This run uses the IHP SG13G2 PDK with a modified .lib file. The gates' delay, capacitance and power values were changed, so the results differ from those of the original IHP SG13G2. The other PDK files (.lef, .gds, wire RC) are unchanged.

## src/rtl/uart_tx_buf.sv

```systemverilog
// Buffered 8N1 UART transmitter: a DEPTH-entry byte FIFO drained back-to-back
// onto tx at BAUD_DIV clocks per bit.
module uart_tx_buf #(
    parameter int BAUD_DIV = 434,
    parameter int DEPTH    = 8
) (
    input  logic                       clk,
    input  logic                       rst_n,
    input  logic                       wr_en,
    input  logic [7:0]                 wr_data,
    input  logic                       clr_ovf,
    output logic                       tx,
    output logic                       full,
    output logic                       empty,
    output logic [$clog2(DEPTH+1)-1:0] count,
    output logic                       tx_busy,
    output logic                       ovf
);
    localparam int PW = $clog2(DEPTH);
    localparam int CW = $clog2(DEPTH + 1);
    localparam int BW = $clog2(BAUD_DIV);
    localparam logic [BW-1:0] BAUD_MAX = BW'(BAUD_DIV - 1);
    localparam logic [CW-1:0] OCC_FULL = CW'(DEPTH);
    localparam logic [3:0]    LAST_BIT = 4'd9;

    typedef enum logic {IDLE, TX} state_t;

    state_t        state;
    logic [7:0]    mem [DEPTH];
    logic [PW-1:0] wr_ptr, rd_ptr;
    logic [CW-1:0] occ;
    logic [9:0]    shreg;
    logic [BW-1:0] baud_cnt;
    logic [3:0]    bit_cnt;
    logic          push, pop, bit_end;

    assign full    = (occ == OCC_FULL);
    assign empty   = (occ == '0);
    assign count   = occ;
    assign tx      = shreg[0];
    assign tx_busy = (state == TX);

    // A write against a full FIFO is dropped even if a pop frees a slot on the same edge.
    assign push    = wr_en && !full;
    assign bit_end = (baud_cnt == BAUD_MAX);
    assign pop     = !empty && ((state == IDLE) || (bit_end && bit_cnt == LAST_BIT));

    always_ff @(posedge clk) begin
        if (push) mem[wr_ptr] <= wr_data;
    end

    always_ff @(posedge clk or negedge rst_n) begin
        if (!rst_n) begin
            wr_ptr <= '0;
            rd_ptr <= '0;
            occ    <= '0;
            ovf    <= 1'b0;
        end else begin
            if (push) wr_ptr <= wr_ptr + PW'(1);
            if (pop)  rd_ptr <= rd_ptr + PW'(1);
            if (push && !pop)      occ <= occ + CW'(1);
            else if (pop && !push) occ <= occ - CW'(1);
            if (wr_en && full) ovf <= 1'b1;
            else if (clr_ovf)  ovf <= 1'b0;
        end
    end

    // Frame is {stop, data, start}; shifting right fills with idle-high 1s.
    always_ff @(posedge clk or negedge rst_n) begin
        if (!rst_n) begin
            state    <= IDLE;
            shreg    <= '1;
            baud_cnt <= '0;
            bit_cnt  <= '0;
        end else begin
            case (state)
                IDLE: begin
                    if (pop) begin
                        shreg    <= {1'b1, mem[rd_ptr], 1'b0};
                        baud_cnt <= '0;
                        bit_cnt  <= '0;
                        state    <= TX;
                    end
                end
                TX: begin
                    if (!bit_end) begin
                        baud_cnt <= baud_cnt + BW'(1);
                    end else begin
                        baud_cnt <= '0;
                        if (bit_cnt != LAST_BIT) begin
                            shreg   <= {1'b1, shreg[9:1]};
                            bit_cnt <= bit_cnt + 4'd1;
                        end else if (pop) begin
                            shreg   <= {1'b1, mem[rd_ptr], 1'b0};
                            bit_cnt <= '0;
                        end else begin
                            shreg   <= '1;
                            bit_cnt <= '0;
                            state   <= IDLE;
                        end
                    end
                end
                default: state <= IDLE;
            endcase
        end
    end
endmodule

```

## config.mk

```make
export PLATFORM = ihp-sg13g2
export DESIGN_NAME = uart_tx_buf
export DESIGN_NICKNAME = d
export VERILOG_FILES = /design/src/rtl/uart_tx_buf.sv
export SDC_FILE = /design/constraint.sdc
export NUM_CORES = 1
export LEC_CHECK = 0
export BUFFER_PORTS_ARGS = -buffer_cell sg13g2_buf_2
export CORE_MARGIN = 20
export CORE_UTILIZATION = 40
export CTS_BUF_LIST = sg13g2_buf_2
export DETAILED_ROUTE_END_ITERATION = 8
export LIB_FILES = /design/modified/sg13g2_stdcell_typ_1p20V_25C.lib
export PLACE_DENSITY = 0.56
export SYNTH_ARGS = -nofsm -noshare
export SYNTH_HDL_FRONTEND = slang
export SYNTH_SLANG_ARGS = --single-unit
```

## constraint.sdc

```tcl
create_clock -name clk -period 1.45 [get_ports clk]
set_input_delay 0.435 -clock clk [delete_from_list [all_inputs] [get_ports clk]]
set_output_delay 0.435 -clock clk [all_outputs]
set_load 0.1 [all_outputs]
```

## ihp-sg13g2_excerpts/config.mk

```make
# Excerpt of ihp-sg13g2/config.mk
# The design's config.mk overrides what is set with ?=.
export DONT_USE_CELLS += \
sg13g2_lgcp_1 \
sg13g2_sighold \
sg13g2_slgcp_1 \
sg13g2_dfrbp_2
export CORE_MARGIN ?= 17.5
export PLACE_DENSITY ?= 0.65
export MIN_ROUTING_LAYER    ?= Metal2
export MAX_ROUTING_LAYER    ?= Metal5
```

## ihp-sg13g2_excerpts/tech.lef

```lef
# Excerpt of ihp-sg13g2/lef/sg13g2_tech.lef
LAYER Metal2
  TYPE ROUTING ;
  DIRECTION VERTICAL ;
  PITCH 0.48 ;
  WIDTH 0.20 ;
END Metal2
LAYER Metal3
  TYPE ROUTING ;
  DIRECTION HORIZONTAL ;
  PITCH 0.42 ;
  WIDTH 0.20 ;
END Metal3
LAYER Metal4
  TYPE ROUTING ;
  DIRECTION VERTICAL ;
  PITCH 0.48 ;
  WIDTH 0.20 ;
END Metal4
LAYER Metal5
  TYPE ROUTING ;
  DIRECTION HORIZONTAL ;
  PITCH 0.42 ;
  WIDTH 0.20 ;
END Metal5
# Excerpt of ihp-sg13g2/lef/sg13g2_stdcell.lef
SITE CoreSite
  CLASS CORE ;
  SIZE 0.48 BY 3.78 ;
END CoreSite
```

## ihp-sg13g2_excerpts/setRC.tcl

```tcl
# Excerpt of ihp-sg13g2/setRC.tcl
# kohm/um and pF/um, for estimates until the routed wires are extracted.
set_layer_rc -layer Metal2 -resistance 2.53519E-03 -capacitance 1.69121E-04
set_layer_rc -layer Metal3 -resistance 1.54329E-03 -capacitance 1.82832E-04
set_layer_rc -layer Metal4 -resistance 6.31424E-04 -capacitance 1.66454E-04
set_layer_rc -layer Metal5 -resistance 6.84051E-04 -capacitance 8.57431E-05
set_wire_rc -signal -resistance 2.07259E-03 -capacitance 1.73072E-04
set_wire_rc -clock -resistance 2.48603E-03 -capacitance 1.44812E-04
```

## ihp-sg13g2_excerpts/modified/cells.lib

```liberty
/* modified .lib (not the original values) */
/* An excerpt, not the whole library; the values are the modified ones that the flow read. Cells:
   for some kinds of gate, the type with the most instances after synthesis of the first run. It
   also covers part of the worst setup path after layout of the first run. Delay tables are given
   for some arcs of that path, cut to the rows and columns near its slews and loads. Further tables
   are examples, with their first few index points only. Other cells, attributes and tables are
   omitted. */
/* /design/modified/sg13g2_stdcell_typ_1p20V_25C.lib (modified) */
library (sg13g2_stdcell_typ_1p20V_25C) {
  delay_model : table_lookup;
  capacitive_load_unit (1,pf);
  leakage_power_unit : "1pW";
  time_unit : "1ns";
  voltage_unit : "1V";
  nom_voltage : 1.2;
  power_lut_template (POWER_7x7ds1) {
    variable_1 : input_transition_time;
    variable_2 : total_output_net_capacitance;
  }
  lu_table_template (TIMING_DELAY_7x7ds1) {
    variable_1 : input_net_transition;
    variable_2 : total_output_net_capacitance;
  }
  power_lut_template (passive_POWER_7x1ds1) {
    variable_1 : input_transition_time;
  }
  cell (sg13g2_a21oi_1) {
    area : 9.072;
    cell_leakage_power : 231.244;
    pin (Y) {
      direction : "output";
      function : "!((A1*A2)+B1)";
      max_capacitance : 0.3;
      timing () {
        related_pin : "A1";
        timing_sense : negative_unate;
        timing_type : combinational;
        cell_rise (TIMING_DELAY_7x7ds1) {
          index_1 ("0.0186, 0.0966");
          index_2 ("0.001, 0.0234");
          values ( \
            "0.0548849, 0.209083", \
            "0.0849979, 0.24706" \
          );
        }
      }
    }
    pin (A1) {
      direction : "input";
      capacitance : 0.00340573;
    }
    pin (A2) {
      direction : "input";
      capacitance : 0.00344592;
    }
    pin (B1) {
      direction : "input";
      capacitance : 0.00325247;
    }
  }
  cell (sg13g2_and2_1) {
    area : 9.072;
    cell_leakage_power : 188.526;
    pin (X) {
      direction : "output";
      function : "(A*B)";
      max_capacitance : 0.3;
      timing () {
        related_pin : "B";
        timing_sense : positive_unate;
        timing_type : combinational;
        cell_rise (TIMING_DELAY_7x7ds1) {
          index_1 ("0.0186, 0.0966, 0.174, 0.3294");
          index_2 ("0.001, 0.0234, 0.039");
          values ( \
            "0.0538569, 0.106177, 0.139306", \
            "0.0773543, 0.130275, 0.163446", \
            "0.0933736, 0.147204, 0.180419", \
            "0.116481, 0.17223, 0.205385" \
          );
        }
      }
    }
    pin (A) {
      direction : "input";
      capacitance : 0.00289852;
    }
    pin (B) {
      direction : "input";
      capacitance : 0.00289118;
    }
  }
  cell (sg13g2_buf_1) {
    area : 7.2576;
    cell_leakage_power : 159.96;
    pin (X) {
      direction : "output";
      function : "A";
      max_capacitance : 0.3;
    }
    pin (A) {
      direction : "input";
      capacitance : 0.00233129;
    }
  }
  cell (sg13g2_buf_2) {
    area : 9.072;
    pin (X) {
      direction : "output";
      function : "A";
      max_capacitance : 0.6;
      timing () {
        related_pin : "A";
        timing_sense : positive_unate;
        timing_type : combinational;
        cell_rise (TIMING_DELAY_7x7ds1) {
          index_1 ("0.0186, 0.0966, 0.174");
          index_2 ("0.078, 0.1296");
          values ( \
            "0.124076, 0.1766", \
            "0.152161, 0.204649", \
            "0.170975, 0.223528" \
          );
        }
      }
    }
    pin (A) {
      direction : "input";
      capacitance : 0.00269784;
    }
  }
  cell (sg13g2_dfrbpq_1) {
    area : 48.9888;
    cell_leakage_power : 602.409;
    pin (Q) {
      direction : "output";
      function : "IQ";
      max_capacitance : 0.3;
      timing () {
        related_pin : "CLK";
        timing_sense : non_unate;
        timing_type : rising_edge;
        cell_fall (TIMING_DELAY_7x7ds1) {
          index_1 ("0.0186, 0.0966, 0.174");
          index_2 ("0.001, 0.0234, 0.039");
          values ( \
            "0.117257, 0.15893, 0.185236", \
            "0.145839, 0.187608, 0.214018", \
            "0.165055, 0.206801, 0.233182" \
          );
        }
      }
    }
    pin (CLK) {
      direction : "input";
      capacitance : 0.00288047;
      internal_power () {
        rise_power (passive_POWER_7x1ds1) {
          index_1 ("0.0186, 0.0966");
          values ( \
            "0.0109363, 0.0105539" \
          );
        }
      }
    }
    pin (D) {
      direction : "input";
      capacitance : 0.0014764;
    }
    pin (RESET_B) {
      direction : "input";
      capacitance : 0.00529013;
    }
    ff (IQ,IQN) {
      clear : "RESET_B'";
      clocked_on : "CLK";
      next_state : "D";
    }
  }
  cell (sg13g2_inv_1) {
    area : 5.4432;
    cell_leakage_power : 125.376;
    pin (Y) {
      direction : "output";
      function : "!(A)";
      max_capacitance : 0.3;
      timing () {
        related_pin : "A";
        timing_sense : negative_unate;
        timing_type : combinational;
        cell_rise (TIMING_DELAY_7x7ds1) {
          index_1 ("0.0186, 0.0966");
          index_2 ("0.001, 0.0234, 0.039");
          values ( \
            "0.0148066, 0.0611258, 0.0922586", \
            "0.02868, 0.0917129, 0.124086" \
          );
        }
      }
    }
    pin (A) {
      direction : "input";
      capacitance : 0.0028101;
    }
  }
  cell (sg13g2_mux2_1) {
    area : 18.144;
    cell_leakage_power : 307.924;
    pin (X) {
      direction : "output";
      function : "(!S*A0)+(S*A1)";
      max_capacitance : 0.3;
      timing () {
        related_pin : "A0";
        timing_sense : positive_unate;
        timing_type : combinational;
        cell_rise (TIMING_DELAY_7x7ds1) {
          index_1 ("0.0186, 0.0966");
          index_2 ("0.001, 0.0234, 0.039");
          values ( \
            "0.055989, 0.106037, 0.137495", \
            "0.081157, 0.13144, 0.162967" \
          );
        }
      }
      internal_power () {
        related_pin : "S";
        rise_power (POWER_7x7ds1) {
          index_1 ("0.0186, 0.0966, 0.174");
          index_2 ("0.001, 0.0234, 0.039");
          values ( \
            "0.0148859, 0.0155101, 0.0155552", \
            "0.0147361, 0.0153286, 0.0154244", \
            "0.0146849, 0.0151614, 0.0152624" \
          );
        }
      }
    }
    pin (A0) {
      direction : "input";
      capacitance : 0.00230786;
    }
    pin (A1) {
      direction : "input";
      capacitance : 0.00239423;
    }
    pin (S) {
      direction : "input";
      capacitance : 0.00419176;
    }
  }
  cell (sg13g2_nand3_1) {
    area : 9.072;
    cell_leakage_power : 119.443;
    pin (Y) {
      direction : "output";
      function : "!(A*B*C)";
      max_capacitance : 0.3;
      timing () {
        related_pin : "A";
        timing_sense : negative_unate;
        timing_type : combinational;
        cell_rise (TIMING_DELAY_7x7ds1) {
          index_1 ("0.0186, 0.0966");
          index_2 ("0.001, 0.0234, 0.039");
          values ( \
            "0.0258748, 0.0902811, 0.133952", \
            "0.0497871, 0.133692, 0.178767" \
          );
        }
      }
    }
    pin (A) {
      direction : "input";
      capacitance : 0.00316775;
    }
    pin (B) {
      direction : "input";
      capacitance : 0.00331044;
    }
    pin (C) {
      direction : "input";
      capacitance : 0.00327709;
    }
  }
  cell (sg13g2_nor2_1) {
    area : 7.2576;
    cell_leakage_power : 131.848;
    pin (Y) {
      direction : "output";
      function : "!(A+B)";
      max_capacitance : 0.3;
    }
    pin (A) {
      direction : "input";
      capacitance : 0.00334475;
    }
    pin (B) {
      direction : "input";
      capacitance : 0.00321097;
    }
  }
  cell (sg13g2_nor3_2) {
    area : 16.3296;
    pin (Y) {
      direction : "output";
      function : "!(A+B+C)";
      max_capacitance : 0.6;
      timing () {
        related_pin : "A";
        timing_sense : negative_unate;
        timing_type : combinational;
        cell_rise (TIMING_DELAY_7x7ds1) {
          index_1 ("0.0186, 0.0966");
          index_2 ("0.001, 0.0468, 0.078");
          values ( \
            "0.0565545, 0.222356, 0.333581", \
            "0.0768612, 0.244516, 0.356144" \
          );
        }
      }
    }
    pin (A) {
      direction : "input";
      capacitance : 0.00633566;
    }
    pin (B) {
      direction : "input";
      capacitance : 0.00632698;
    }
    pin (C) {
      direction : "input";
      capacitance : 0.00612904;
    }
  }
  cell (sg13g2_o21ai_1) {
    area : 9.072;
    cell_leakage_power : 300.137;
    pin (Y) {
      direction : "output";
      function : "!((A1+A2)*B1)";
      max_capacitance : 0.3;
      timing () {
        related_pin : "A1";
        timing_sense : negative_unate;
        timing_type : combinational;
        cell_rise (TIMING_DELAY_7x7ds1) {
          index_1 ("0.0186, 0.0966, 0.174");
          index_2 ("0.001, 0.0234");
          values ( \
            "0.0447838, 0.14983", \
            "0.0638834, 0.171541", \
            "0.0763023, 0.190123" \
          );
        }
      }
      internal_power () {
        related_pin : "B1";
        rise_power (POWER_7x7ds1) {
          index_1 ("0.0186, 0.0966, 0.174");
          index_2 ("0.001, 0.0234");
          values ( \
            "0.00222672, 0.00290197", \
            "0.00202507, 0.00259164", \
            "0.00222003, 0.00240144" \
          );
        }
      }
    }
    pin (A1) {
      direction : "input";
      capacitance : 0.00370871;
    }
    pin (A2) {
      direction : "input";
      capacitance : 0.00367466;
    }
    pin (B1) {
      direction : "input";
      capacitance : 0.00353059;
    }
  }
  cell (sg13g2_or2_1) {
    area : 9.072;
    cell_leakage_power : 184.981;
    pin (X) {
      direction : "output";
      function : "(A+B)";
      max_capacitance : 0.3;
      timing () {
        related_pin : "A";
        timing_sense : positive_unate;
        timing_type : combinational;
        cell_rise (TIMING_DELAY_7x7ds1) {
          index_1 ("0.0186, 0.0966, 0.174");
          index_2 ("0.001, 0.0234");
          values ( \
            "0.0687674, 0.149256", \
            "0.114107, 0.195234", \
            "0.143346, 0.225534" \
          );
        }
      }
    }
    pin (A) {
      direction : "input";
      capacitance : 0.00209844;
    }
    pin (B) {
      direction : "input";
      capacitance : 0.00195255;
    }
  }
  cell (sg13g2_tiehi) {
    area : 7.2576;
    cell_leakage_power : 92.3251;
    pin (L_HI) {
      direction : "output";
      function : "1";
    }
  }
  cell (sg13g2_xnor2_1) {
    area : 14.5152;
    cell_leakage_power : 424.592;
    pin (Y) {
      direction : "output";
      function : "!(A^B)";
      max_capacitance : 0.3;
      timing () {
        related_pin : "A";
        timing_sense : non_unate;
        timing_type : combinational;
        cell_rise (TIMING_DELAY_7x7ds1) {
          index_1 ("0.0186, 0.0966");
          index_2 ("0.001, 0.0234, 0.039");
          values ( \
            "0.0527642, 0.180823, 0.268057", \
            "0.0794797, 0.212026, 0.299613" \
          );
        }
      }
    }
    pin (A) {
      direction : "input";
      capacitance : 0.00579044;
    }
    pin (B) {
      direction : "input";
      capacitance : 0.00524096;
    }
  }
}
```

# results with the modified .lib
* The excerpt's cells in the synthesized netlist of the first run
** Instances and area
- dfrbpq_1 :: number 98, area of all instances 4800.9 µm²
- mux2_1 :: number 79, area of all instances 1433.4 µm²
- o21ai_1 :: number 22, area of all instances 199.6 µm²
- inv_1 :: number 21, area of all instances 114.3 µm²
- nand3_1 :: number 19, area of all instances 172.4 µm²
- buf_1 :: number 18, area of all instances 130.6 µm²
- xnor2_1 :: number 11, area of all instances 159.7 µm²
- nor2_1 :: number 11, area of all instances 79.8 µm²
- a21oi_1 :: number 8, area of all instances 72.6 µm²
- buf_2 :: number 6, area of all instances 54.4 µm²
- nor3_2 :: number 4, area of all instances 65.3 µm²
- and2_1 :: number 4, area of all instances 36.3 µm²
- or2_1 :: number 1, area of all instances 9.1 µm²
- tiehi :: number 1, area of all instances 7.3 µm²
- other types (24) :: number 86, area of all instances 1453.1 µm²
- total :: number 389, area of all instances 8788.8 µm²

* Slew, load and delay along the final worst setup path of the first run
Extracted parasitics: loads include the wires, and delays are computed at the effective capacitance, not at the whole load.
** Start of the path
- Kind :: reg-to-output
- Clock arrival at the launching flip-flop :: 0.2538 ns
** Arc by arc
- dfrbpq_1 :: timing arc CLK to Q, edges rise to fall, wire delay to the input 0.0000 ns, input transition 0.0613 ns, load capacitance 0.0367 pF, cell delay 0.1967 ns, output arrival 0.4505 ns
- nor3_2 :: timing arc A to Y, edges fall to rise, wire delay to the input 0.0007 ns, input transition 0.0896 ns, load capacitance 0.0221 pF, cell delay 0.1520 ns, output arrival 0.6031 ns
- and2_1 :: timing arc B to X, edges rise to rise, wire delay to the input 0.0000 ns, input transition 0.1408 ns, load capacitance 0.0169 pF, cell delay 0.1242 ns, output arrival 0.7274 ns
- buf_2 :: timing arc A to X, edges rise to rise, wire delay to the input 0.0002 ns, input transition 0.0610 ns, load capacitance 0.1036 pF, cell delay 0.1640 ns, output arrival 0.8916 ns
** At the end point
- Data arrival time :: 0.8936 ns
- Data required time :: 1.0150 ns
- Setup slack :: 0.1214 ns

# results with the modified .lib
==> impl_results.html, run 1 <==
<table>
<tr><th>Metric</th><th>Value</th></tr>
<tr><th colspan="2">Critical path</th></tr>
<tr><td>Library cell contributing the largest single delay on the critical path</td><td>dfrbpq_1</td></tr>
<tr><td>Family of cells with the greatest summed delay on the critical path</td><td>simple AND/OR/NAND/NOR gates</td></tr>
<tr><td>Critical setup path kind</td><td>flop to output port</td></tr>
<tr><td>Crit-path cells</td><td>nor3_2 &gt; and2_1 &gt; buf_2</td></tr>
<tr><td>Data arrival time of the worst path</td><td>0.89 ns</td></tr>
<tr><td>Worst stage delay on the critical path</td><td>0.20 ns</td></tr>
<tr><td>Total buffers and inverters traversed by the critical path</td><td>1</td></tr>
<tr><td>Crit Reg-Reg Endpoint</td><td>shreg[3]</td></tr>
<tr><td>Critical path capture point type</td><td>output port</td></tr>
<tr><td>Worst Path Required</td><td>1.02 ns</td></tr>
<tr><td>Critical path launch point type</td><td>flop</td></tr>
<tr><td>R2R cell count</td><td>6</td></tr>
<tr><td>Highest net fanout along the worst path</td><td>8</td></tr>
<tr><td>Critical register-to-register path startpoint</td><td>bit_cnt[0]</td></tr>
<tr><td>Worst reg2reg setup slack</td><td>0.23 ns</td></tr>
<tr><th colspan="2">Pwr</th></tr>
<tr><td>Net switching power of the design</td><td>1.688 mW</td></tr>
<tr><td>Logic gate share of total power</td><td>25.9%</td></tr>
<tr><td>Proportion of power drawn by the clock network</td><td>11.7%</td></tr>
<tr><td>Internal Pwr Total</td><td>6.772 mW</td></tr>
<tr><td>Relative contribution of sequential cells to total power</td><td>62.4%</td></tr>
<tr><td>Share of total power consumed by net switching</td><td>19.95%</td></tr>
<tr><td>Worst IR drop on VDD</td><td>6.646 mV</td></tr>
<tr><td>PD cells</td><td>886.5 nW/um^2</td></tr>
<tr><td>Static Leak</td><td>1215 nW</td></tr>
<tr><th colspan="2">Synthesis</th></tr>
<tr><td>Seq/Total Area, Yosys</td><td>54.63%</td></tr>
<tr><td>Most numerous cell in the Yosys netlist</td><td>dfrbpq_1</td></tr>
<tr><td>Synth top area cells</td><td>dfrbpq_1 (55%), mux2_1 (16%), mux4_1 (6.9%)</td></tr>
<tr><td>Area share of the leading cell type in the synthesized netlist</td><td>54.63%</td></tr>
<tr><td>Commonest register cell after synthesis</td><td>dfrbpq_1</td></tr>
<tr><td>Synthesized flop and latch total</td><td>98</td></tr>
<tr><td>Post-synthesis cell count</td><td>389</td></tr>
<tr><td>Library cell with the largest summed area after synthesis</td><td>dfrbpq_1</td></tr>
<tr><td>Commonest cells in the synthesized netlist</td><td>dfrbpq_1 (98), mux2_1 (79), o21ai_1 (22)</td></tr>
<tr><td>Count of different cell masters after synthesis</td><td>38</td></tr>
<tr><td>Post-Syn Area per Cell</td><td>22.59 um^2</td></tr>
<tr><td>Cell area after synthesis</td><td>8789 um^2</td></tr>
<tr><td>Synthesis Warnings</td><td>1</td></tr>
<tr><th colspan="2">Job</th></tr>
<tr><td>Reported max-cap violation count</td><td>0</td></tr>
<tr><th colspan="2">Routing</th></tr>
<tr><td>WL final</td><td>13,790 um</td></tr>
<tr><td>First-iteration detailed-routing DRC count</td><td>139</td></tr>
<tr><td>Number of vias per cell</td><td>5.830</td></tr>
<tr><td>Average detailed-routed wire length per instance</td><td>27.31 um</td></tr>
<tr><td>Remaining routing DRC violations</td><td>0</td></tr>
<tr><td>Vias</td><td>2,944</td></tr>
<tr><td>Count of TritonRoute iterations in the first routing pass</td><td>4</td></tr>
<tr><td>Antenna-violating nets left</td><td>0</td></tr>
<tr><th colspan="2">Finish</th></tr>
<tr><td>Sequential cell area</td><td>4801 um^2</td></tr>
<tr><td># diodes</td><td>0</td></tr>
<tr><td>Share of the core filled with cells in the final layout</td><td>44.94%</td></tr>
<tr><td>Number of nets in the layout</td><td>505</td></tr>
<tr><td>Ratio of cells with drive above 1 in the final layout</td><td>10.69%</td></tr>
<tr><td>Layout Cell Area excl Fill</td><td>9544 um^2</td></tr>
<tr><td>Area of the multi-input gates</td><td>3467 um^2</td></tr>
<tr><td>Number of inserted filler cells in the final layout</td><td>1,209</td></tr>
<tr><td>Area growth syn-to-layout</td><td>8.588%</td></tr>
<tr><th colspan="2">Clock tree</th></tr>
<tr><td>Clock Sinks</td><td>98</td></tr>
<tr><td>TritonCTS clock tree</td><td>built</td></tr>
<tr><td>Worst-skew pair later-pin latency</td><td>0.26 ns</td></tr>
<tr><td>Clock slew at the register clock pins of the worst setup and hold paths</td><td>0.06 ns</td></tr>
<tr><td>Max Root-Sink Buffers</td><td>2</td></tr>
<tr><td>Clock Tree Root</td><td>buf_2</td></tr>
<tr><td>CTS H-tree lvls</td><td>4</td></tr>
<tr><td>Number of buffers added by the clock tree synthesis step</td><td>17</td></tr>
<tr><th colspan="2">Place</th></tr>
<tr><td>Port-buffer cells</td><td>20</td></tr>
<tr><td>HPWL after DPL</td><td>9881 um</td></tr>
<tr><td>Weighted congestion at the end of routability-driven global placement</td><td>0.4991</td></tr>
<tr><td>Setup slack after placement</td><td>0.08691 ns</td></tr>
<tr><td>Post-place instance area</td><td>9293 um^2</td></tr>
<tr><th colspan="2">STA</th></tr>
<tr><td>Fin Setup TNS</td><td>0 ns</td></tr>
<tr><td>F_max</td><td>752.7 MHz</td></tr>
<tr><td>Worst max-slew margin expressed relative to the limit</td><td>84.63%</td></tr>
<tr><td>Final number of setup-violating endpoints</td><td>0</td></tr>
<tr><td>Share of the clock period used by the worst path</td><td>91.63%</td></tr>
<tr><td>Final min period</td><td>1.329 ns</td></tr>
<tr><td>Post-Route Hold Slack</td><td>0.2327 ns</td></tr>
<tr><td>Hold violation total from the final report</td><td>0</td></tr>
<tr><td>Max Clock Skew</td><td>0.01448 ns</td></tr>
<tr><td>Least setup slack across all paths after layout</td><td>0.1214 ns</td></tr>
<tr><td>Number of max-slew violations in the final report</td><td>0</td></tr>
<tr><td>RSZ-0062 raised after global routing</td><td>no</td></tr>
<tr><td>Number of max-fanout violations in the final report</td><td>1</td></tr>
<tr><td>Measured slew at the worst slew-check pin</td><td>0.3854 ns</td></tr>
<tr><th colspan="2">Floorplan</th></tr>
<tr><td>Well tap count</td><td>0</td></tr>
<tr><td>Starting density of the core</td><td>41.39%</td></tr>
<tr><td>Die extent in x</td><td>188.2 um</td></tr>
<tr><td>Row Count</td><td>38</td></tr>
<tr><td>Die outline area</td><td>35,430 um^2</td></tr>
<tr><td>Io pins</td><td>21</td></tr>
<tr><td>Standard cell core area</td><td>21,240 um^2</td></tr>
<tr><td>Vertical die dimension</td><td>188.2 um</td></tr>
<tr><th colspan="2">Status</th></tr>
<tr><td>Outcome</td><td>finished with violations</td></tr>
<tr><td>Violations in the final reports</td><td>max-fanout violations</td></tr>
<tr><th colspan="2">Hold path</th></tr>
<tr><td>Min-delay src</td><td>shreg[8]</td></tr>
<tr><td>Min-Delay Path Class</td><td>flop to flop</td></tr>
<tr><td>Cell count of the worst hold path</td><td>2</td></tr>
<tr><td>Worst-case hold path end point</td><td>shreg[8]</td></tr>
<tr><th colspan="2">GRT</th></tr>
<tr><td>Number of antenna violations at the first check in global routing</td><td>0</td></tr>
<tr><td>GRT Overall Usage</td><td>5.373%</td></tr>
<tr><td>Pin count of the biggest net entering global routing</td><td>17</td></tr>
<tr><td>Wire length of the first global-routing pass</td><td>21,260 um</td></tr>
<tr><td>Vias in the first global route</td><td>3,156</td></tr>
<tr><td>Global-route congestion overflow total</td><td>0</td></tr>
</table>
-- worst max-delay path by stage --
stage                 to  cells past startpoint     start  slack [ns]
6_report            full                      3  count[2]        0.12
5_1_grt             full                      3  count[2]        0.02
4_1_cts            empty                      4  count[0]        0.05
3_3_place_gp   mem[7][4]                      7     wr_en        0.09
3_5_place_dp   mem[7][4]                      7     wr_en        0.09
2_1_floorplan       full                      3  count[0]        0.15
-- cell usage in the layout (no fill, tap or decap), types with 4 or more instances in the layout --
master	Yosys	final
tiehi	1	64
mux4_1	16	16
nand4_1	8	8
and2_1	4	4
o21ai_1	22	22
dfrbpq_1	98	98
buf_2	6	40
nor3_2	4	4
a22oi_1	5	5
mux2_1	79	79
xor2_1	5	5
a21oi_1	8	8
nand3_1	19	19
buf_1	18	29
nand2_1	19	19
xnor2_1	11	11
inv_1	21	35
nor2_1	11	11
nor2b_1	4	4
-- registers in the layout (all words and copies together) (netlist names), 3 cells and up --
| register | flops |
|---|---|
| bit_cnt | 4 |
| shreg | 9 |
| rd_ptr | 3 |
| count | 4 |
| baud_cnt | 9 |
| wr_ptr | 3 |
| mem | 64 |
-- kinds of logic (layout without fill, tap and decap cells) --
logic type	Yosys count	in the layout	share of synthesized area, %
buffers and inverters	55	108	5.842
multiplexers	96	96	23.47
AO/OA/AOI/OAI	40	40	4.478
flip-flops	98	98	54.63
other	1	64	0.08258
XOR/XNOR	16	16	2.643
AND/OR/NAND/NOR	83	83	8.857
-- routing by layer --
metal	global-route usage (%)	routed length, um	vias to the layer above
Metal5	0	0	-
Metal4	0	68	0
Metal3	8.693	6022	15
Metal2	13.30	7699	1313
Metal1	-	-	1616
-- worst reg2reg max path: cells and delay by family, from the launching register on --
kind / cells / stage delay [ns]
simple gates: 3 / 0.52
buf+inv: 1 / 0.13
flops: 1 / 0.19
compound gates: 2 / 0.29
-- power groups by stage --
| stage | logic (mW) | clock network (mW) | registers, mW |
|---|---|---|---|
| global placement | 2.17 | 0 | 5.34 |
| floorplan | 1.98 | 0 | 5.32 |
| CTS | 2.21 | 1.03 | 5.29 |
| finish | 2.19 | 0.991 | 5.28 |
| detailed placement | 2.19 | 0 | 5.35 |
| global route | 2.33 | 1.13 | 5.35 |
-- cell type report --
class | count | area share, %
sequential | 98 | 50.30
tie | 64 | 4.867
timing repair buffer | 54 | 4.696
multi-input combinational | 235 | 36.33
inverter | 23 | 1.388
clock inverter | 14 | 0.7985
clock buffer | 17 | 1.616
-- per-stage QoR --
step	power [mW]	instances
floorplan	7.302	452
global placement	7.514	472
detailed placement	7.537	472
CTS	8.527	504
global route	8.814	505
finish	8.461	505
-- repair_timing --
item | CTS | global route
hold buffers | 0 | 0
resized for setup | 0 | 1
setup buffers | 1 | 1
pin swaps | 1 | 1
endpoints found under the setup margin | 1 | 1
hold endpoints to repair | 0 | 0
Power figures use the tool's default switching activity.
==> inputs of run 2 (changes only) <==
ABC_AREA = 1   (was unset)
PLACE_DENSITY = 0.57   (was 0.56)
# results with the modified .lib
==> impl_results.html, run 2 <==
<table>
<tr><th>Metric</th><th>Value</th></tr>
<tr><th colspan="2">Status</th></tr>
<tr><td>Outcome</td><td>finished with violations</td></tr>
<tr><td>Violations in the final reports</td><td>max-fanout violations</td></tr>
<tr><th colspan="2">STA</th></tr>
<tr><td>Worst max-slew margin expressed relative to the limit</td><td>87.05% (+2.4 points)</td></tr>
<tr><td>Max Clock Skew</td><td>0.009859 ns (-0.004617 ns)</td></tr>
<tr><td>Number of max-slew violations in the final report</td><td>0 (unchanged)</td></tr>
<tr><td>Final min period</td><td>1.279 ns (-0.04961 ns)</td></tr>
<tr><td>Measured slew at the worst slew-check pin</td><td>0.3247 ns (-0.06068 ns)</td></tr>
<tr><td>Share of the clock period used by the worst path</td><td>88.21% (-3.4 points)</td></tr>
<tr><td>RSZ-0062 raised after global routing</td><td>no</td></tr>
<tr><td>Number of max-fanout violations in the final report</td><td>1 (unchanged)</td></tr>
<tr><td>Hold violation total from the final report</td><td>0 (unchanged)</td></tr>
<tr><td>Post-Route Hold Slack</td><td>0.2178 ns (-0.01484 ns)</td></tr>
<tr><td>F_max</td><td>781.9 MHz (+3.9%)</td></tr>
<tr><td>Final number of setup-violating endpoints</td><td>0 (unchanged)</td></tr>
<tr><th colspan="2">Synthesis</th></tr>
<tr><td>Synthesis Warnings</td><td>1 (unchanged)</td></tr>
<tr><td>Library cell with the largest summed area after synthesis</td><td>dfrbpq_1</td></tr>
<tr><td>Post-synthesis cell count</td><td>524 (+35%)</td></tr>
<tr><td>Synth top area cells</td><td>dfrbpq_1 (57%), a21oi_1 (7.4%), nor2_1 (6.8%)</td></tr>
<tr><td>Count of different cell masters after synthesis</td><td>28 (-26%)</td></tr>
<tr><td>Most numerous cell in the Yosys netlist</td><td>dfrbpq_1</td></tr>
<tr><td>Commonest cells in the synthesized netlist</td><td>dfrbpq_1 (98), nor2_1 (79), a21oi_1 (69)</td></tr>
<tr><td>Area share of the leading cell type in the synthesized netlist</td><td>56.84% (+2.2 points)</td></tr>
<tr><td>Cell area after synthesis</td><td>8446 um^2 (-3.9%)</td></tr>
<tr><td>Commonest register cell after synthesis</td><td>dfrbpq_1</td></tr>
<tr><td>Synthesized flop and latch total</td><td>98 (unchanged)</td></tr>
<tr><td>Post-Syn Area per Cell</td><td>16.12 um^2 (-29%)</td></tr>
<tr><td>Seq/Total Area, Yosys</td><td>56.84% (+2.2 points)</td></tr>
<tr><th colspan="2">Clock tree</th></tr>
<tr><td>CTS hold repair buffers</td><td>0 (unchanged)</td></tr>
<tr><td>Worst-skew pair later-pin latency</td><td>0.25 ns (about the same)</td></tr>
<tr><td>Max Root-Sink Buffers</td><td>2 (unchanged)</td></tr>
<tr><td>Number of buffers added by the clock tree synthesis step</td><td>17 (unchanged)</td></tr>
<tr><td>CTS H-tree lvls</td><td>4 (unchanged)</td></tr>
<tr><td>Clock Tree Root</td><td>buf_2</td></tr>
<tr><td>PostCTS Resize Cnt</td><td>0 (unchanged)</td></tr>
<tr><td>TritonCTS clock tree</td><td>built</td></tr>
<tr><td>Clock Sinks</td><td>98 (unchanged)</td></tr>
<tr><td>Clock slew at the register clock pins of the worst setup and hold paths</td><td>0.05 ns (about the same)</td></tr>
<tr><td>Number of buffers inserted to repair setup after CTS</td><td>0 (-1)</td></tr>
<tr><th colspan="2">GRT</th></tr>
<tr><td>GRT Metal2 Usage</td><td>14.01% (+0.71 points)</td></tr>
<tr><td>GR peak layer</td><td>Metal2</td></tr>
<tr><td>Pin count of the biggest net entering global routing</td><td>17 (unchanged)</td></tr>
<tr><td>Wire length of the first global-routing pass</td><td>23,070 um (+8.5%)</td></tr>
<tr><td>Metal3 routing resource usage after global routing</td><td>10.12% (+1.4 points)</td></tr>
<tr><td>Global-route Metal4 utilization</td><td>0% (unchanged)</td></tr>
<tr><td>Vias in the first global route</td><td>3,710 (+18%)</td></tr>
<tr><td>GRT Overall Usage</td><td>5.932% (+0.56 points)</td></tr>
<tr><td>Number of antenna violations at the first check in global routing</td><td>0 (unchanged)</td></tr>
<tr><td>Global-route congestion overflow total</td><td>0 (unchanged)</td></tr>
<tr><th colspan="2">Critical path</th></tr>
<tr><td>Worst reg2reg setup slack</td><td>0.17 ns (-0.06 ns)</td></tr>
<tr><td>CP startpoint</td><td>count[3]</td></tr>
<tr><td>Critical path launch point type</td><td>flop</td></tr>
<tr><td>Worst Path Required</td><td>1.02 ns (about the same)</td></tr>
<tr><td>R2R cell count</td><td>11 (+5)</td></tr>
<tr><td>Highest net fanout along the worst path</td><td>5 (-3)</td></tr>
<tr><td>Critical setup path kind</td><td>flop to output port</td></tr>
<tr><td>Crit Reg-Reg Endpoint</td><td>bit_cnt[3]</td></tr>
<tr><td>Critical register-to-register path startpoint</td><td>baud_cnt[7]</td></tr>
<tr><td>Critical path capture point type</td><td>output port</td></tr>
<tr><td>Data arrival time of the worst path</td><td>0.84 ns (-0.05 ns)</td></tr>
<tr><th colspan="2">Finish</th></tr>
<tr><td>Commonest non-fill, non-tap cells in the layout</td><td>dfrbpq_1 (94), nor2_1 (77), a21oi_1 (69)</td></tr>
<tr><td>Share of the core filled with cells in the final layout</td><td>46.99% (+2.1 points)</td></tr>
<tr><td>Largest regs</td><td>mem: 64 flops, baud_cnt: 9 flops, shreg: 9 flops</td></tr>
<tr><td>Ratio of cells with drive above 1 in the final layout</td><td>12.46% (+1.8 points)</td></tr>
<tr><td>Most common cell after layout, fill and taps aside</td><td>dfrbpq_1</td></tr>
<tr><td>Register with the most flip-flops</td><td>mem</td></tr>
<tr><td>Area growth syn-to-layout</td><td>12.80%</td></tr>
<tr><td># diodes</td><td>0 (unchanged)</td></tr>
<tr><td>Number of inserted filler cells in the final layout</td><td>1,240 (+2.6%)</td></tr>
<tr><td>Flip-flop count of the largest register after layout</td><td>64 (unchanged)</td></tr>
<tr><td>Number of nets in the layout</td><td>658 (+30%)</td></tr>
<tr><th colspan="2">Floorplan</th></tr>
<tr><td>Starting density of the core</td><td>41.66% (+0.27 points)</td></tr>
<tr><td>Die outline area</td><td>34,340 um^2 (-3.1%)</td></tr>
<tr><td>Standard cell core area</td><td>20,270 um^2 (-4.5%)</td></tr>
<tr><td>Vertical die dimension</td><td>185.3 um (-1.6%)</td></tr>
<tr><td>Io pins</td><td>21 (unchanged)</td></tr>
<tr><td>Well tap count</td><td>0 (unchanged)</td></tr>
<tr><td>Row Count</td><td>37 (-2.6%)</td></tr>
<tr><td>Die extent in x</td><td>185.3 um (-1.6%)</td></tr>
<tr><th colspan="2">Place</th></tr>
<tr><td>HPWL after DPL</td><td>11,020 um (+12%)</td></tr>
<tr><td>Weighted congestion at the end of routability-driven global placement</td><td>0.4547 (-8.9%)</td></tr>
<tr><td>Port-buffer cells</td><td>20 (unchanged)</td></tr>
<tr><th colspan="2">Routing</th></tr>
<tr><td>First-iteration detailed-routing DRC count</td><td>146 (+5.0%)</td></tr>
<tr><td>Average detailed-routed wire length per instance</td><td>21.87 um (-20%)</td></tr>
<tr><td>Vias</td><td>3,640 (+24%)</td></tr>
<tr><td>WL final</td><td>14,390 um (+4.4%)</td></tr>
<tr><td>Number of vias per cell</td><td>5.532 (-5.1%)</td></tr>
<tr><td>Antenna-violating nets left</td><td>0 (unchanged)</td></tr>
<tr><td>Count of TritonRoute iterations in the first routing pass</td><td>4 (unchanged)</td></tr>
<tr><td>Remaining routing DRC violations</td><td>0 (unchanged)</td></tr>
<tr><th colspan="2">Pwr</th></tr>
<tr><td>Total power consumption of the routed design</td><td>8.673 mW (+2.5%)</td></tr>
<tr><td>PD cells</td><td>910.3 nW/um^2 (+2.7%)</td></tr>
<tr><td>Static Leak</td><td>1108 nW (-8.8%)</td></tr>
<tr><td>Worst IR drop on VDD</td><td>12.84 mV (+93%)</td></tr>
<tr><th colspan="2">Hold path</th></tr>
<tr><td>Min-delay src</td><td>ovf</td></tr>
<tr><td>Worst-case hold path end point</td><td>ovf</td></tr>
<tr><td>Cell count of the worst hold path</td><td>2 (unchanged)</td></tr>
<tr><td>Min-Delay Path Class</td><td>flop to flop</td></tr>
<tr><th colspan="2">Job</th></tr>
<tr><td>Reported max-cap violation count</td><td>0 (unchanged)</td></tr>
</table>
-- run 2: cell count changes after synthesis, sizes merged, moves of 12 or more --
cell | previous run | this run
nand3 | 19 | 7
nor2 | 12 | 84
nor3 | 7 | 20
nor2b | 5 | 17
mux4 | 16 | 0
a21oi | 9 | 69
o21ai | 22 | 60
mux2 | 80 | 3
inv | 23 | 59
nand2 | 20 | 52
-- run 2: where the power goes --
group	switching [mW]	internal [mW]
clock network	0.605	0.374
logic	1.26	0.962
registers	0.419	5.05
-- run 2: worst max-delay path by stage --
| stage | slack, ns | endpoint | cells past startpoint |
|---|---|---|---|
| after global placement | 0.20 | bit_cnt[3] | 11 |
| after floorplan | -0.09 | bit_cnt[3] | 9 |
| after global routing | 0.03 | bit_cnt[3] | 11 |
| after CTS | 0.14 | empty | 2 |
| after detailed placement | 0.18 | bit_cnt[3] | 11 |
| final | 0.17 | empty | 2 |
-- run 2: layer usage --
| metal | up-vias | wire [um] | part of all wire, % |
|---|---|---|---|
| Metal1 | 1993 | - | - |
| Metal2 | 1611 | 7528 | 52 |
| Metal3 | 36 | 6666 | 46 |
| Metal4 | 0 | 195 | 1.4 |
| Metal5 | - | 0 | 0 |
-- run 2: worst max-delay path: stages, from the launching register on --
cell,delay [ns]
dfrbpq_2,0.17
nor4_2,0.23
buf_2,0.21
-- run 2: final cells by class --
type / instances / area, um^2 / area share [%]
Clock buffer: 17 / 154.2 / 1.619
Clock inverter: 14 / 76.20 / 0.7998
Inverter: 59 / 333.9 / 3.504
Multi-Input combinational cell: 345 / 3148 / 33.04
Sequential cell: 98 / 4808 / 50.47
Tie cell: 64 / 464.5 / 4.875
Timing Repair Buffer: 61 / 542.5 / 5.694
-- run 2: metrics by stage --
stage	instance area, um^2	std cells	setup TNS [ns]	worst slack, ns
floorplan	8943	587	-0.6413	-0.08835
global placement	9297	627	0	0.2036
detailed placement	9297	627	0	0.1805
CTS	9527	658	0	0.1389
global route	9527	658	0	0.02867
finish	9527	658	0	0.1710
-- run 2: logic make-up after synthesis --
family                 after synthesis  synth area share [%]
buffers and inverters               80                 5.972
XOR/XNOR                            10                 1.719
other                                1               0.08593
AO/OA/AOI/OAI                      143                 15.79
multiplexers                         3                0.6445
flip-flops                          98                 56.84
AND/OR/NAND/NOR                    189                 18.95
==> inputs of run 3 (changes only) <==
CAP_MARGIN = 5   (was unset)
MAX_ROUTING_LAYER = Metal4   (was unset)
# results with the modified .lib
==> impl_results.html, run 3 (same netlist as run 2, synthesis figures left out) <==
<table>
<tr><th>Metric</th><th>Value</th></tr>
<tr><th colspan="2">Routing</th></tr>
<tr><td>First-iteration detailed-routing DRC count</td><td>152 (+4.1%)</td></tr>
<tr><td>Remaining routing DRC violations</td><td>0 (unchanged)</td></tr>
<tr><td>Antenna-violating nets left</td><td>0 (unchanged)</td></tr>
<tr><td>Vias</td><td>3,668 (+0.77%)</td></tr>
<tr><td>Number of vias per cell</td><td>5.574 (+0.77%)</td></tr>
<tr><td>Average detailed-routed wire length per instance</td><td>21.97 um (+0.47%)</td></tr>
<tr><td>Count of TritonRoute iterations in the first routing pass</td><td>4 (unchanged)</td></tr>
<tr><td>Metal2 Routed Length</td><td>7577 um (+0.65%)</td></tr>
<tr><td>WL final</td><td>14,460 um (+0.47%)</td></tr>
<tr><td>Metal3 WL post-DR</td><td>6678 um (+0.18%)</td></tr>
<tr><td>Wire length on Metal4</td><td>202 um (+3.6%)</td></tr>
<tr><th colspan="2">STA</th></tr>
<tr><td>Hold violation total from the final report</td><td>0 (unchanged)</td></tr>
<tr><td>Share of the clock period used by the worst path</td><td>88.60% (+0.40 points)</td></tr>
<tr><td>Number of max-slew violations in the final report</td><td>0 (unchanged)</td></tr>
<tr><td>Worst max-slew margin expressed relative to the limit</td><td>86.79% (-0.26 points)</td></tr>
<tr><td>Final min period</td><td>1.285 ns (+0.005751 ns)</td></tr>
<tr><td>Measured slew at the worst slew-check pin</td><td>0.3313 ns (+0.006580 ns)</td></tr>
<tr><td>F_max</td><td>778.4 MHz (-0.45%)</td></tr>
<tr><td>Least setup slack across all paths after layout</td><td>0.1653 ns (-0.005751 ns)</td></tr>
<tr><td>RSZ-0062 raised after global routing</td><td>no</td></tr>
<tr><td>Number of max-fanout violations in the final report</td><td>1 (unchanged)</td></tr>
<tr><td>Fin Setup TNS</td><td>0 ns (unchanged)</td></tr>
<tr><td>Final number of setup-violating endpoints</td><td>0 (unchanged)</td></tr>
<tr><td>Max Clock Skew</td><td>0.009663 ns (-0.0001962 ns)</td></tr>
<tr><th colspan="2">Critical path</th></tr>
<tr><td>Worst Path Required</td><td>1.61 ns (+0.59 ns)</td></tr>
<tr><td>Critical path capture point type</td><td>flop</td></tr>
<tr><td>Crit-path cells</td><td>nand2_2 &gt; nor2_1 &gt; nor2b_2 &gt; nor2b_2 &gt; nor3_2 &gt; nor2_2 &gt; nor2_2 &gt; nand3_1 &gt; nor2b_2 &gt; xnor2_1 &gt; nor2_1</td></tr>
<tr><td>Most Frequent Cell on Critical Path</td><td>nor2b_2</td></tr>
<tr><td>Critical setup path kind</td><td>flop to flop</td></tr>
<tr><td>Worst stage delay on the critical path</td><td>0.19 ns (-0.04 ns)</td></tr>
<tr><td>Data arrival time of the worst path</td><td>1.45 ns (+0.61 ns)</td></tr>
<tr><td>Highest net fanout along the worst path</td><td>6 (+1)</td></tr>
<tr><td>Critical path launch point type</td><td>flop</td></tr>
<tr><td>Library cell contributing the largest single delay on the critical path</td><td>dfrbpq_1</td></tr>
<tr><th colspan="2">Status</th></tr>
<tr><td>Violations in the final reports</td><td>max-fanout violations</td></tr>
<tr><td>Outcome</td><td>finished with violations</td></tr>
<tr><th colspan="2">Finish</th></tr>
<tr><td>Number of inserted filler cells in the final layout</td><td>1,240 (unchanged)</td></tr>
<tr><td>Most common cell after layout, fill and taps aside</td><td>dfrbpq_1</td></tr>
<tr><td># diodes</td><td>0 (unchanged)</td></tr>
<tr><td>Largest regs</td><td>mem: 64 flops, baud_cnt: 9 flops, shreg: 9 flops</td></tr>
<tr><td>Flip-flop count of the largest register after layout</td><td>64 (unchanged)</td></tr>
<tr><td>Area of the multi-input gates</td><td>3148 um^2 (unchanged)</td></tr>
<tr><td>Area growth syn-to-layout</td><td>12.80% (unchanged)</td></tr>
<tr><td>Ratio of cells with drive above 1 in the final layout</td><td>12.46% (unchanged)</td></tr>
<tr><td>Sequential cell area</td><td>4808 um^2 (unchanged)</td></tr>
<tr><td>Final cell count without fillers</td><td>658 (unchanged)</td></tr>
<tr><td>Number of nets in the layout</td><td>658 (unchanged)</td></tr>
<tr><td>Commonest non-fill, non-tap cells in the layout</td><td>dfrbpq_1 (94), nor2_1 (77), a21oi_1 (69)</td></tr>
<tr><td>Register with the most flip-flops</td><td>mem</td></tr>
<tr><th colspan="2">Pwr</th></tr>
<tr><td>Internal Pwr Total</td><td>6.387 mW (about the same)</td></tr>
<tr><td>Proportion of power drawn by the clock network</td><td>11.3% (about the same)</td></tr>
<tr><td>Worst IR drop on VDD</td><td>12.84 mV (about the same)</td></tr>
<tr><td>Relative contribution of sequential cells to total power</td><td>63.1% (about the same)</td></tr>
<tr><td>PD cells</td><td>910.3 nW/um^2 (about the same)</td></tr>
<tr><td>Net switching power of the design</td><td>2.284 mW (about the same)</td></tr>
<tr><td>Share of total power consumed by net switching</td><td>26.34% (about the same)</td></tr>
<tr><td>Static Leak</td><td>1108 nW (unchanged)</td></tr>
<tr><td>Logic gate share of total power</td><td>25.6% (about the same)</td></tr>
<tr><th colspan="2">GRT</th></tr>
<tr><td>GRT Overall Usage</td><td>8.251% (+2.3 points)</td></tr>
<tr><td>Global-route congestion overflow total</td><td>0 (unchanged)</td></tr>
<tr><td>Wire length of the first global-routing pass</td><td>23,150 um (+0.35%)</td></tr>
<tr><td>Vias in the first global route</td><td>3,729 (+0.51%)</td></tr>
<tr><td>Pin count of the biggest net entering global routing</td><td>17 (unchanged)</td></tr>
<tr><td>Number of antenna violations at the first check in global routing</td><td>0 (unchanged)</td></tr>
<tr><th colspan="2">Clock tree</th></tr>
<tr><td>Number of buffers added by the clock tree synthesis step</td><td>17 (unchanged)</td></tr>
<tr><td>TritonCTS clock tree</td><td>built</td></tr>
<tr><td>CTS hold repair buffers</td><td>0 (unchanged)</td></tr>
<tr><td>Number of buffers inserted to repair setup after CTS</td><td>0 (unchanged)</td></tr>
<tr><td>Clock Sinks</td><td>98 (unchanged)</td></tr>
<tr><td>Worst-skew pair later-pin latency</td><td>0.25 ns (about the same)</td></tr>
<tr><td>CTS H-tree lvls</td><td>4 (unchanged)</td></tr>
<tr><td>Clock Tree Root</td><td>buf_2</td></tr>
<tr><td>Clock slew at the register clock pins of the worst setup and hold paths</td><td>0.06 ns (about the same)</td></tr>
<tr><td>PostCTS Resize Cnt</td><td>0 (unchanged)</td></tr>
<tr><td>Max Root-Sink Buffers</td><td>2 (unchanged)</td></tr>
<tr><th colspan="2">Floorplan</th></tr>
<tr><td>Vertical die dimension</td><td>185.3 um (unchanged)</td></tr>
<tr><td>Well tap count</td><td>0 (unchanged)</td></tr>
<tr><td>Io pins</td><td>21 (unchanged)</td></tr>
<tr><td>Row Count</td><td>37 (unchanged)</td></tr>
<tr><td>Standard cell core area</td><td>20,270 um^2 (unchanged)</td></tr>
<tr><td>Die outline area</td><td>34,340 um^2 (unchanged)</td></tr>
<tr><td>Starting density of the core</td><td>41.66% (unchanged)</td></tr>
<tr><td>Die extent in x</td><td>185.3 um (unchanged)</td></tr>
<tr><th colspan="2">Place</th></tr>
<tr><td>Port-buffer cells</td><td>20 (unchanged)</td></tr>
<tr><td>Setup slack after placement</td><td>0.1805 ns (unchanged)</td></tr>
<tr><td>HPWL after DPL</td><td>11,020 um (unchanged)</td></tr>
<tr><td>Total instance count after detailed placement</td><td>627 (unchanged)</td></tr>
<tr><td>Weighted congestion at the end of routability-driven global placement</td><td>0.5568 (+22%)</td></tr>
<tr><th colspan="2">Job</th></tr>
<tr><td>Reported max-cap violation count</td><td>0 (unchanged)</td></tr>
<tr><th colspan="2">Hold path</th></tr>
<tr><td>Min-Delay Path Class</td><td>flop to flop</td></tr>
</table>
-- run 3: cell counts in the layout (fill, tap and decap cells not counted) --
Identical to the previous run, type by type.
-- run 3: power by group through the flow --
stage / logic (mW) / registers, mW / clock network [mW]
floorplan: 1.52 / 5.60 / 0
global placement: 2.19 / 5.52 / 0
detailed placement: 2.24 / 5.53 / 0
CTS: 2.25 / 5.47 / 1.02
global route: 2.47 / 5.55 / 1.11
finish: 2.22 / 5.47 / 0.979
-- run 3: cell type report --
| type | count | area share [%] |
|---|---|---|
| clock buffers | 17 | 1.619 |
| clock inverters | 14 | 0.7998 |
| inverters | 59 | 3.504 |
| multi-input cells | 345 | 33.04 |
| flip-flops and latches | 98 | 50.47 |
| tie cells | 64 | 4.875 |
| repair buffers | 61 | 5.694 |
-- run 3: metrics by stage --
step | cell area (um^2) | power [mW] | util (%) | hold WS [ns]
after detailed placement | 9297 | 7.768 | 45.86 | 0.2063
after global placement | 9297 | 7.711 | 45.86 | 0.2028
after CTS | 9527 | 8.738 | 46.99 | 0.2196
after global routing | 9527 | 9.125 | 46.99 | 0.2312
final | 9527 | 8.672 | 46.99 | 0.2178
after floorplan | 8943 | 7.127 | - | 0.2020
-- run 3: final timing paths --
path | start | end | depth (start not counted) | slack [ns]
min in group asynchronous | rst_n | baud_cnt[1] | 1 | 0.36
worst min-delay path | ovf | ovf | 2 | 0.22
worst max register to register | baud_cnt[7] | bit_cnt[3] | 11 | 0.17
worst max-delay path | baud_cnt[7] | bit_cnt[3] | 11 | 0.17
worst min register to register | ovf | ovf | 2 | 0.22
max in group asynchronous | rst_n | shreg[2] | 3 | 0.76
-- run 3: routing by layer --
layer | track usage (%) | vias to the layer above | share of wire (%)
Metal1 | - | 1993 | -
Metal2 | 14.16 | 1639 | 52
Metal3 | 10.06 | 36 | 46
Metal4 | 0 | 0 | 1.4
Metal5 | - | - | 0
-- run 3: worst max-delay path, delay by kind of cell (launching register included) --
family           cells  cell delay, ns
AND/OR/NAND/NOR     10            0.92
flip-flops           1            0.19
XOR/XNOR             1            0.09
